**config.mk**
```make
export PLATFORM = ihp-sg13g2
export DESIGN_NAME = rf_wr_arb
export DESIGN_NICKNAME = d
export VERILOG_FILES = /design/src/rtl/rf_wr_arb.sv
export SDC_FILE = /design/constraint.sdc
export NUM_CORES = 1
export LEC_CHECK = 0
export CAP_MARGIN = 20
export CORE_MARGIN = 20
export CORE_UTILIZATION = 50
export DETAILED_ROUTE_END_ITERATION = 8
export DONT_BUFFER_PORTS = 1
export PLACE_DENSITY = 0.67
export SYNTH_ARGS = -nofsm -noshare
export SYNTH_HDL_FRONTEND = slang
export SYNTH_SLANG_ARGS = --single-unit
```
**constraint.sdc**
```tcl
create_clock -name clk -period 1.8 [get_ports clk]
set_input_delay 0 -clock clk [delete_from_list [all_inputs] [get_ports clk]]
set_output_delay 0 -clock clk [all_outputs]
set_load 0.005 [all_outputs]
```
**src/rtl/rf_wr_arb.sv**
```systemverilog
// rf_wr_arb: shares the register-file write port between pipeline writeback
// and a late-returning multi-cycle unit. Late results that lose the port are
// held in a small circular FIFO. A pending-write bitmap drives the decode stall.
module rf_wr_arb #(
  parameter int DEPTH = 2,
  parameter int XLEN  = 32
) (
  input  logic            clk,
  input  logic            reset,
  input  logic            core_we,
  input  logic [4:0]      core_rd,
  input  logic [XLEN-1:0] core_data,
  input  logic            mc_issue,
  input  logic [4:0]      mc_issue_rd,
  input  logic            mc_valid,
  input  logic [4:0]      mc_rd,
  input  logic [XLEN-1:0] mc_data,
  output logic            mc_ready,
  input  logic [4:0]      rs1,
  input  logic [4:0]      rs2,
  output logic            rf_we,
  output logic [4:0]      rf_rd,
  output logic [XLEN-1:0] rf_data,
  output logic            stall,
  output logic [31:0]     busy
);

  localparam int PW = (DEPTH > 1) ? $clog2(DEPTH) : 1;
  localparam int CW = $clog2(DEPTH + 1);
  localparam logic [CW-1:0] FULL_CNT = CW'(DEPTH);
  localparam logic [PW-1:0] LAST_PTR = PW'(DEPTH - 1);

  logic [4:0]      mem_rd   [DEPTH];
  logic [XLEN-1:0] mem_data [DEPTH];
  logic [PW-1:0]   wr_ptr, rd_ptr;
  logic [CW-1:0]   count;
  logic [31:0]     busy_q, busy_nxt, set_vec, clr_vec;
  logic            core_eff, empty, full, pop, bypass, push;

  function automatic logic [PW-1:0] ptr_inc(input logic [PW-1:0] p);
    return (p == LAST_PTR) ? '0 : p + 1'b1;
  endfunction

  // Port arbitration, FIFO handshake, scoreboard update and stall decode.
  always_comb begin
    core_eff = core_we && (core_rd != 5'd0);
    empty    = (count == '0);
    full     = (count == FULL_CNT);
    pop      = !reset && !core_eff && !empty;
    bypass   = !reset && !core_eff && empty && mc_valid && (mc_rd != 5'd0);
    // ready depends on registered fullness only, so a same-cycle pop never raises it
    mc_ready = !reset && !full;
    push     = mc_valid && mc_ready && (mc_rd != 5'd0) && !bypass;

    rf_we   = 1'b0;
    rf_rd   = 5'd0;
    rf_data = '0;
    if (core_eff && !reset) begin
      rf_we   = 1'b1;
      rf_rd   = core_rd;
      rf_data = core_data;
    end else if (pop) begin
      rf_we   = 1'b1;
      rf_rd   = mem_rd[rd_ptr];
      rf_data = mem_data[rd_ptr];
    end else if (bypass) begin
      rf_we   = 1'b1;
      rf_rd   = mc_rd;
      rf_data = mc_data;
    end

    clr_vec = '0;
    if (pop || bypass) clr_vec[rf_rd] = 1'b1;
    set_vec = '0;
    if (mc_issue && (mc_issue_rd != 5'd0)) set_vec[mc_issue_rd] = 1'b1;
    // a new issue owns the register, so set overrides a same-cycle clear
    busy_nxt    = (busy_q & ~clr_vec) | set_vec;
    busy_nxt[0] = 1'b0;

    stall = !reset && (busy_q[rs1] || busy_q[rs2] ||
                       (core_eff && busy_q[core_rd]) ||
                       (mc_issue && busy_q[mc_issue_rd]));
    busy  = busy_q;
  end

  // FIFO storage; contents need no reset since count gates every read.
  always_ff @(posedge clk) begin
    if (push) begin
      mem_rd[wr_ptr]   <= mc_rd;
      mem_data[wr_ptr] <= mc_data;
    end
  end

  // Pointers, occupancy and pending-write bitmap.
  always_ff @(posedge clk) begin
    if (reset) begin
      wr_ptr <= '0;
      rd_ptr <= '0;
      count  <= '0;
      busy_q <= '0;
    end else begin
      if (push) wr_ptr <= ptr_inc(wr_ptr);
      if (pop)  rd_ptr <= ptr_inc(rd_ptr);
      if (push && !pop)      count <= count + 1'b1;
      else if (pop && !push) count <= count - 1'b1;
      busy_q <= busy_nxt;
    end
  end

endmodule

```
Yosys cells after proc, flatten, opt, wreduce, memory -nomap -nowiden
Memories as Yosys holds them, arrays and structs flattened. A register that Yosys moved wholly into a read port is not among the register bits.
Cells that the tools add are included.
{"block": "totals", "n_memories": 2, "ramBits": 74, "word_cells": 90, "regBits": 36, "output_inout_bits": 72, "inputBits": 94}
{"memory": "mem_data", "depth": 2, "word_bits": 32, "read_ports": 1, "rd_ports_with_merged_regs": 1, "write_ports": 1, "line": "34", "source": "logic [XLEN-1:0] mem_data [DEPTH];"}
{"memory": "mem_rd", "depth": 2, "word_bits": 5, "read_ports": 1, "rd_ports_with_merged_regs": 1, "write_ports": 1, "line": "33", "source": "logic [4:0] mem_rd [DEPTH];"}
{"block": "classes", "magnitude_cmp": 7, "reduce_logical": 35, "mux": 33, "eq_ne": 1, "add_sub_neg": 4, "n_bitwise": 3}
{"operator": "32-bit 2-to-1 mux", "count": 5}
{"operator": "32-bit AND", "count": 1}
{"operator": "32-bit inverter", "count": 1}
{"operator": "32-bit bitwise OR", "count": 1}
{"operator": "5-bit by 6-bit < comparator with 1-bit output, second input constant", "count": 5}
{"operator": "1-bit binary-select mux with 5-bit select", "count": 4}
{"operator": "1-bit logical AND", "count": 19}
{"operator": "1-bit 2-to-1 mux", "count": 17}
{"operator": "5-bit 2-to-1 mux", "count": 3}
{"operator": "5-bit nonzero test", "count": 3}
{"operator": "1-bit demux with 5-bit select", "count": 2}
{"operator": "5-bit by 1-bit >= comparator with 1-bit output, second input constant", "count": 2}
{"operator": "1-bit logical NOT", "count": 7}
{"operator": "1-bit logical OR", "count": 4}
{"operator": "2-bit 2-to-1 mux", "count": 2}
{"operator": "1-bit adder, second input constant", "count": 2}
{"operator": "2-bit by 1-bit adder with 2-bit output, second input constant", "count": 1}
{"operator": "2-bit equality test, second input constant", "count": 1}
{"operator": "2-bit logical NOT", "count": 1}
{"operator": "2-bit nonzero test", "count": 1}
{"operator": "2-bit by 1-bit subtractor with 2-bit output, second input constant", "count": 1}

Logic depth before layout (Yosys ltp)
Gate-level depths: netlist of run 1.
{"block": "depth", "ltp_word": 18, "mapped_depth": 11, "depth_no_buf": 8}

Worst setup path before layout of run 1
No wires, ideal clock.
{"block": "synth_timing", "path_kind": "register to register", "startpoint": "register count[1]", "endpoint": "register busy_q[13] (netlist: busy[13])", "path_slack_ns": 0.411, "synth_period_minus_slack_ns": 1.389, "arrival_time_ns": 1.263, "path_buffers": 4, "path_stages_with_launch": 11, "setup_time_ns": 0.126, "path_cell_list": "dfrbpq_1 -> buf_4 -> or2_1 -> buf_2 -> nor4_2 -> a22oi_1 -> buf_4 -> or4_1 -> buf_4 -> o21ai_1 -> a21oi_1"}
{"block": "synth_via", "elab_chain_cells": 15, "elab_cells_between_ends": 19}
{"element": "start, declared", "line": "36", "source": "logic [CW-1:0] count;"}
{"element": "start signal, assigned", "line": "104", "source": "if (push && !pop) count <= count + 1'b1;"}
{"element": "start signal, assigned", "line": "105", "source": "else if (pop && !push) count <= count - 1'b1;"}
{"element": "2-bit logical NOT (*)", "line": "47", "source": "empty = (count == '0);"}
{"element": "1-bit logical AND (3 in series)", "line": "50", "source": "bypass = !reset && !core_eff && empty && mc_valid && (mc_rd != 5'd0);"}
{"element": "5-bit 2-to-1 mux", "line": "66", "source": "end else if (bypass) begin"}
{"element": "5-bit 2-to-1 mux", "line": "62", "source": "end else if (pop) begin"}
{"element": "5-bit 2-to-1 mux", "line": "58", "source": "if (core_eff && !reset) begin"}
{"element": "5-bit by 6-bit < comparator with 1-bit output (not written as such) or 5-bit by 1-bit >= comparator with 1-bit output (tied branches)", "line": "73", "source": "if (pop || bypass) clr_vec[rf_rd] = 1'b1;"}
{"element": "1-bit logical AND (not written as such)", "line": "73"}
{"element": "1-bit 2-to-1 mux (not written as such)", "line": "73"}
{"element": "1-bit demux with 5-bit select", "line": "73"}
{"element": "32-bit 2-to-1 mux (*)", "line": "73"}
{"element": "32-bit inverter (*)", "line": "77", "source": "busy_nxt = (busy_q & ~clr_vec) | set_vec;"}
{"element": "32-bit AND (*)", "line": "77"}
{"element": "32-bit bitwise OR (*)", "line": "77"}
{"element": "end signal, assigned", "line": "106", "source": "busy_q <= busy_nxt;"}
{"element": "end, declared", "line": "37", "source": "logic [31:0] busy_q, busy_nxt, set_vec, clr_vec;"}
Every way passes the cells marked *; elsewhere a longest branch is shown, timed or not.
A chain may end at the register's enable or synchronous reset.

Final worst setup path of run 1
{"block": "layout_timing", "startpoint": "register count[1]", "endpoint": "output port rf_data[23]"}
{"block": "layout_via", "elab_chain_cells": 7, "elab_cells_between_ends": 9}
{"element": "2-bit logical NOT (*)", "line": "47"}
{"element": "1-bit logical AND (3 in series)", "line": "50"}
{"element": "32-bit 2-to-1 mux", "line": "66"}
{"element": "32-bit 2-to-1 mux (*)", "line": "62"}
{"element": "32-bit 2-to-1 mux (*)", "line": "58"}
{"element": "end, declared", "line": "23", "source": "output logic [XLEN-1:0] rf_data,"}
Marks and branches as above.

==> impl_results.md, run 1 <==
* Avg Cell Area, Syn at 16.8 µm²
* Int Power at 5.64 mW
* Commonest cells post-synth: 110 x dfrbpq_1, 94 x mux2_1, 90 x nand2_1, 86 x o21ai_1, 68 x inv_1
* Via density at 6.65
* Core Footprint at 24700 µm²
* Psw at 1.20 mW
* Overall die area at 39900 µm²
* Sw Ratio at 17.6%
* Clock Path Buffers at 2
* Leakage power at 709 nW
* Drt first pass iters at 4
* Pwr per Cell Area at 462 nW/µm²
* Total power at 6.85 mW
* Setup_tns at 0 ps
* ANT cells at 0
* Post-synthesis cell area at 12700 µm²
* Share of cells above drive strength 1 at 4.59%
* Metal3 wire len at 13500 µm
* Crit path time final at 1650 ps
* First DRT Iteration DRCs at 370
* Layout Nets at 1009
* Initial antenna violation count at 0
* Row count at 41
* Clock power frac at 29.6%
* Filler cell count at 1271
* Postcts setup bufs at 0
* Root buffer cell: buf_8
* Clk sinks at 110
* Clk_skew at 4.60 ps
* Fmax at 607 MHz
* Critical Path RT at 1800 ps
* Failing checks: max-fanout violations
* Antenna-violating nets left at 0
* Placer Congestion at 0.567
* Top_reg_cell synth: dfrbpq_1
* Pin count of the biggest net entering global routing at 37
* Initial core utilization at 51.6%
* Tap cells at 0
* Min-Delay Path Class: in2reg
* Post-DP HPWL at 22800 µm
* Kind of critical path: reg2out
* Final Max Slew Viols at 0
* Crit end category: primary output
* Sequential share of power at 58.7%
* Skew-Pair Late Insertion Delay at 300 ps
* Placed insts at 845
* Sequential fraction of the synthesis area at 42.3%
* Area share of the largest cell type after synthesis at 42.3%
* First-pass GRT wire length at 43800 µm
* Rel. slew slack at 76.4%
* Vias in the first global route at 5960
* TritonCTS buffer count at 17
* Worst-margin pin slew at 591 ps
* WL per Instance at 32.9 µm
* Synth Warn # at 1
* Most frequent cell after synthesis: dfrbpq_1
* Final instance area at 14800 µm²
* Final hold violation count at 0
* Status: complete, but fails checks
* H-tree levels at 4
* Arr. time, crit path at 1650 ps
* TritonCTS clock tree: built
* Critical Path Source Type: flop
* Pins over their fanout limit at 1
* Die X at 200 µm
* Multi-input combinational cell area at 6340 µm²
* Register Area at 5390 µm²
* Period utilisation layout at 91.5%
* Max FO, Critical Path at 8
* Clk slew on worst S/H paths at 30 ps
* Final std cells w/o fill at 915
* Die H at 200 µm
* Wire length on Metal4 at 1360 µm
* Post-Synthesis Cells at 759
* P&R area growth vs syn at 16.3%
* Post-synthesis cell type count at 36
* Total Routing Usage GR at 9.80%
* Worst reg2reg setup slack at 170 ps
* Power share of the combinational group at 11.8%
* Hold Slack at 27.2 ps
* Max-cap violation count at 0
* Grt total ovfl at 0
* Via count at 6088
* Buffers on Ports at 0
* Metal2 wire length at 15300 µm
* Synth area leader: dfrbpq_1
* Final wirelength at 30100 µm
* Final Setup Violations at 0
* Peak supply drop at 30.6 mV
* Synth top area cells: dfrbpq_1 42%, mux2_1 13%, mux4_1 6.6%, o21ai_1 6.1%, nand2_1 5.1%
* Io pins at 166
* Yosys reg bits at 110
* Placed Area at 13300 µm²
* Unrepaired setup endpoints after global routing: false
* Post-route DRC at 0
[cell families after synthesis]
| logic type | Yosys count | share of synthesized area [%] |
|---|---|---|
| AOI/OAI and AO/OA | 179 | 14.7 |
| xor gates and xnor gates | 2 | 0.228 |
| buffers and inverters | 137 | 7.93 |
| DFF | 110 | 42.3 |
| muxes | 116 | 20.0 |
| other | 2 | 0.114 |
| and+or+nand+nor | 213 | 14.8 |
[stage by stage]
step	worst slack, ps	utilization (%)
finish	152	60.0
global route	40.0	60.0
CTS	16.4	59.7
detailed placement	258	53.7
global placement	317	53.7
floorplan	411	-
[power by group through the flow]
stage	combinational (mW)	sequential (mW)	clock [mW]
floorplan	0.651	3.98	0
global placement	0.695	4.04	0
detailed placement	0.709	4.05	0
CTS	0.793	4.02	2.05
global route	0.883	4.05	2.13
finish	0.808	4.02	2.02
[state kept, by name (all words and copies together) (netlist names), named ones only]
signal,flops
rd_ptr,1
mem_data,64
busy,31
mem_rd,10
count,2
wr_ptr,1
[layer usage]
layer / track usage, % / vias up / share of wire, %
Metal1: - / 3000 / -
Metal2: 24.3 / 2846 / 51
Metal3: 15.5 / 242 / 45
Metal4: 0.382 / 0 / 4.5
Metal5: 0 / - / 0
[placed cells by master, fill, tap and decap left out, types with 6 or more instances in the layout]
| master | netlist | routed |
|---|---|---|
| dfrbpq_1 | 110 | 110 |
| tiehi | 1 | 110 |
| mux2_1 | 94 | 94 |
| nand2_1 | 90 | 90 |
| o21ai_1 | 86 | 86 |
| inv_1 | 68 | 70 |
| dlygate4sd3_1 | 0 | 45 |
| a22oi_1 | 40 | 40 |
| buf_1 | 45 | 40 |
| nor2b_1 | 38 | 38 |
| a221oi_1 | 29 | 29 |
| mux4_1 | 22 | 22 |
| a21oi_1 | 19 | 19 |
| buf_16 | 0 | 16 |
| nor2_1 | 14 | 14 |
| buf_2 | 13 | 10 |
| and2_1 | 8 | 8 |
| nand3_1 | 8 | 8 |
| nor2_2 | 6 | 6 |
| and3_1 | 6 | 6 |
| nor3_1 | 7 | 6 |
| nand2b_1 | 6 | 6 |
[worst max-delay path, cell delays in order (launching register included)]
cell and delay (ps):
dfrbpq_1 230, or2_1 210, or4_1 250, buf_2 160, buf_1 170, buf_1 170, o21ai_1 160
[path summary, 6_finish.rpt]
kind                    from         endpoint  depth (start not counted)
max                 count[1]      rf_data[23]                          6
min           mc_issue_rd[2]         busy[11]                          4
max reg2reg         count[1]         busy[25]                          7
min reg2reg  mem_data[0][21]  mem_data[0][21]                          2
[what timing repair did]
| item | in CTS | in global routing |
|---|---|---|
| gates resized for setup | 1 | 8 |
| endpoints found under the hold margin | 110 | 0 |
| hold buffers | 45 | 0 |
| setup endpoints to repair | 8 | 22 |
[final cells by class]
type | count | area share (%)
tie | 111 | 5.44
multi-input combinational | 510 | 42.8
clock inverter | 2 | 0.0735
timing repair buffer | 97 | 7.79
sequential | 110 | 36.4
clock buffer | 17 | 5.06
inverter | 68 | 2.50
(Power assumes the default switching activity.)
==> run 2: changes to the inputs <==
--- a/config.mk
+++ b/config.mk
@@ -8,6 +8,7 @@
 export CAP_MARGIN = 20
 export CORE_MARGIN = 20
 export CORE_UTILIZATION = 50
+export CTS_BUF_LIST = sg13g2_buf_16
 export DETAILED_ROUTE_END_ITERATION = 8
 export DONT_BUFFER_PORTS = 1
 export PLACE_DENSITY = 0.67
==> impl_results.md, run 2 (synthesis results as in run 1) <==
* Pwr per Cell Area at 466 nW/µm² (was 462 nW/µm²)
* Share of cells above drive strength 1 at 3.95% (was 4.59%)
* Multi-input combinational cell area at 6340 µm² (unchanged)
* Row count at 41 (unchanged)
* Via density at 6.66 (was 6.65)
* Wire length on Metal4 at 1560 µm (was 1360 µm)
* Total Routing Usage GR at 9.76% (was 9.80%)
* Final Setup Violations at 0 (unchanged)
* Post-route DRC at 0 (unchanged)
* Fmax at 604 MHz (was 607 MHz)
* Status: complete, but fails checks (unchanged)
* Crit-path cells: or2_1, or4_1, buf_1, buf_1, buf_1, o21ai_1 (was or2_1, or4_1, buf_2, buf_1, buf_1, o21ai_1)
* Sequential share of power at 58.5% (was 58.7%)
* Worst-margin pin slew at 598 ps (was 591 ps)
* Most frequent cells in the layout: 110 x dfrbpq_1, 110 x tiehi, 94 x mux2_1 (unchanged)
* Root buffer cell: buf_16 (was buf_8)
* Placer Congestion at 0.567 (unchanged)
* Vias in the first global route at 5951 (was 5960)
* Setup_tns at 0 ps (unchanged)
* Antenna-violating nets left at 0 (unchanged)
* Die H at 200 µm (unchanged)
* TritonCTS clock tree: built (unchanged)
* Pins over their fanout limit at 1 (unchanged)
* Initial antenna violation count at 0 (unchanged)
* Initial core utilization at 51.6% (unchanged)
* Most flop-heavy register: mem_data (unchanged)
* Peak supply drop at 5.72 mV (was 30.6 mV)
* Leakage power at 709 nW (about the same)
* Critical Path RT at 1800 ps (about the same)
* Clk sinks at 110 (unchanged)
* Placed insts at 845 (unchanged)
* Max FO, Critical Path at 8 (unchanged)
* Crit end category: primary output (unchanged)
* Post-DP HPWL at 22800 µm (unchanged)
* Clock Path Buffers at 2 (unchanged)
* Critical Path Source Type: flop (unchanged)
* Filler cell count at 1279 (was 1271)
* Final wirelength at 30000 µm (was 30100 µm)
* Metal3 wire len at 13400 µm (was 13500 µm)
* Die X at 200 µm (unchanged)
* Clk_skew at 4.06 ps (was 4.60 ps)
* Skew-Pair Late Insertion Delay at 220 ps (was 300 ps)
* Final std cells w/o fill at 911 (was 915)
* Drt first pass iters at 4 (unchanged)
* Postcts setup bufs at 0 (unchanged)
* Register Area at 5390 µm² (unchanged)
* First DRT Iteration DRCs at 387 (was 370)
* Unrepaired setup endpoints after global routing: false (unchanged)
* Final Max Slew Viols at 0 (unchanged)
* Via count at 6067 (was 6088)
* Pin count of the biggest net entering global routing at 37 (unchanged)
* Number of flip-flops under the largest register name at 64 (unchanged)
* Power share of the combinational group at 11.6% (was 11.8%)
* Crit path largest cell delay at 240 ps (was 250 ps)
* Kind of critical path: reg2out (unchanged)
* Core Footprint at 24700 µm² (unchanged)
* Clk slew on worst S/H paths at 30 ps (about the same)
* First-pass GRT wire length at 43700 µm (was 43800 µm)
* Period utilisation layout at 91.9% (was 91.5%)
* Failing checks: max-fanout violations (unchanged)
* Buffers on Ports at 0 (unchanged)
* Layout Nets at 1005 (was 1009)
* Io pins at 166 (unchanged)
* Clock power frac at 29.9% (was 29.6%)
* Sw Ratio at 17.5% (was 17.6%)
* H-tree levels at 4 (unchanged)
* Min-Delay Path Class: in2reg (unchanged)
* WL per Instance at 32.9 µm (about the same)
* Psw at 1.20 mW (about the same)
* Overall die area at 39900 µm² (unchanged)
* Tap cells at 0 (unchanged)
* Int Power at 5.67 mW (was 5.64 mW)
* Arr. time, crit path at 1650 ps (about the same)
* Metal2 wire length at 15100 µm (was 15300 µm)
* P&R area growth vs syn at 15.8% (was 16.3%)
* Hold Slack at 25.6 ps (was 27.2 ps)
* Max-cap violation count at 0 (unchanged)
* TritonCTS buffer count at 17 (unchanged)
* Grt total ovfl at 0 (unchanged)
* Top cell by count, worst path: buf_1 (unchanged)
* Final hold violation count at 0 (unchanged)
* Rel. slew slack at 76.2% (was 76.4%)
* Critical-path top delay cell: or4_1 (unchanged)
* ANT cells at 0 (unchanged)
* Crit path time final at 1650 ps (about the same)
-- run 2: cell count changes in the layout (fill, tap and decap cells not counted), sizes merged --
| cell | previous run | this run |
|---|---|---|
| dlygate4sd3 | 45 | 41 |
-- run 2: per-layer routing --
| layer | GRT usage [%] | vias up | part of all wire (%) |
|---|---|---|---|
| Metal1 | - | 2991 | - |
| Metal2 | 24.3 | 2819 | 50 |
| Metal3 | 15.4 | 257 | 45 |
| Metal4 | 0.382 | 0 | 5.2 |
| Metal5 | 0 | - | 0 |
-- run 2: power groups by stage --
stage | Clock (mW) | Combinational [mW] | Sequential, mW
final | 2.05 | 0.799 | 4.02
after global routing | 2.16 | 0.874 | 4.05
after CTS | 2.08 | 0.786 | 4.03
after detailed placement | 0 | 0.709 | 4.05
after global placement | 0 | 0.695 | 4.04
after floorplan | 0 | 0.651 | 3.98
-- run 2: layout make-up --
class | count | share of cell area, %
sequential | 110 | 36.5
clock inverter | 2 | 0.0738
tie | 111 | 5.46
timing repair buffer | 93 | 7.30
multi-input combinational | 510 | 42.9
inverter | 68 | 2.51
clock buffer | 17 | 5.22
-- run 2: worst max-delay path, delay by kind of cell (launching register included) --
family	cells	cell delay [ps]
AND/OR/NAND/NOR	2	450
buffers and inverters	3	600
flip-flops	1	230
AO/OA/AOI/OAI	1	160
-- run 2: worst paths after layout --
check	slack [ps]	to	depth (start not counted)	start
setup reg to reg	180	busy[25]	7	count[1]
setup / recovery	150	rf_data[10]	6	count[1]
hold reg to reg	280	mem_data[0][21]	2	mem_data[0][21]
hold / removal	30	busy[2]	3	mc_issue_rd[0]
-- run 2: timing repair --
| action | in CTS | in global routing |
|---|---|---|
| hold endpoints to repair | 110 | 0 |
| endpoints found under the setup margin | 0 | 13 |
| hold buffers | 41 | 0 |
| resized for setup | 0 | 3 |
-- run 2: through the flow --
step	util (%)	setup slack [ps]	total power, mW	instance area, µm²
2_1_floorplan	-	411	4.63	13500
3_3_place_gp	53.7	317	4.73	13300
3_5_place_dp	53.7	258	4.76	13300
4_1_cts	59.5	62.3	6.89	14700
5_1_grt	59.8	15.0	7.08	14800
6_report	59.8	145	6.87	14800
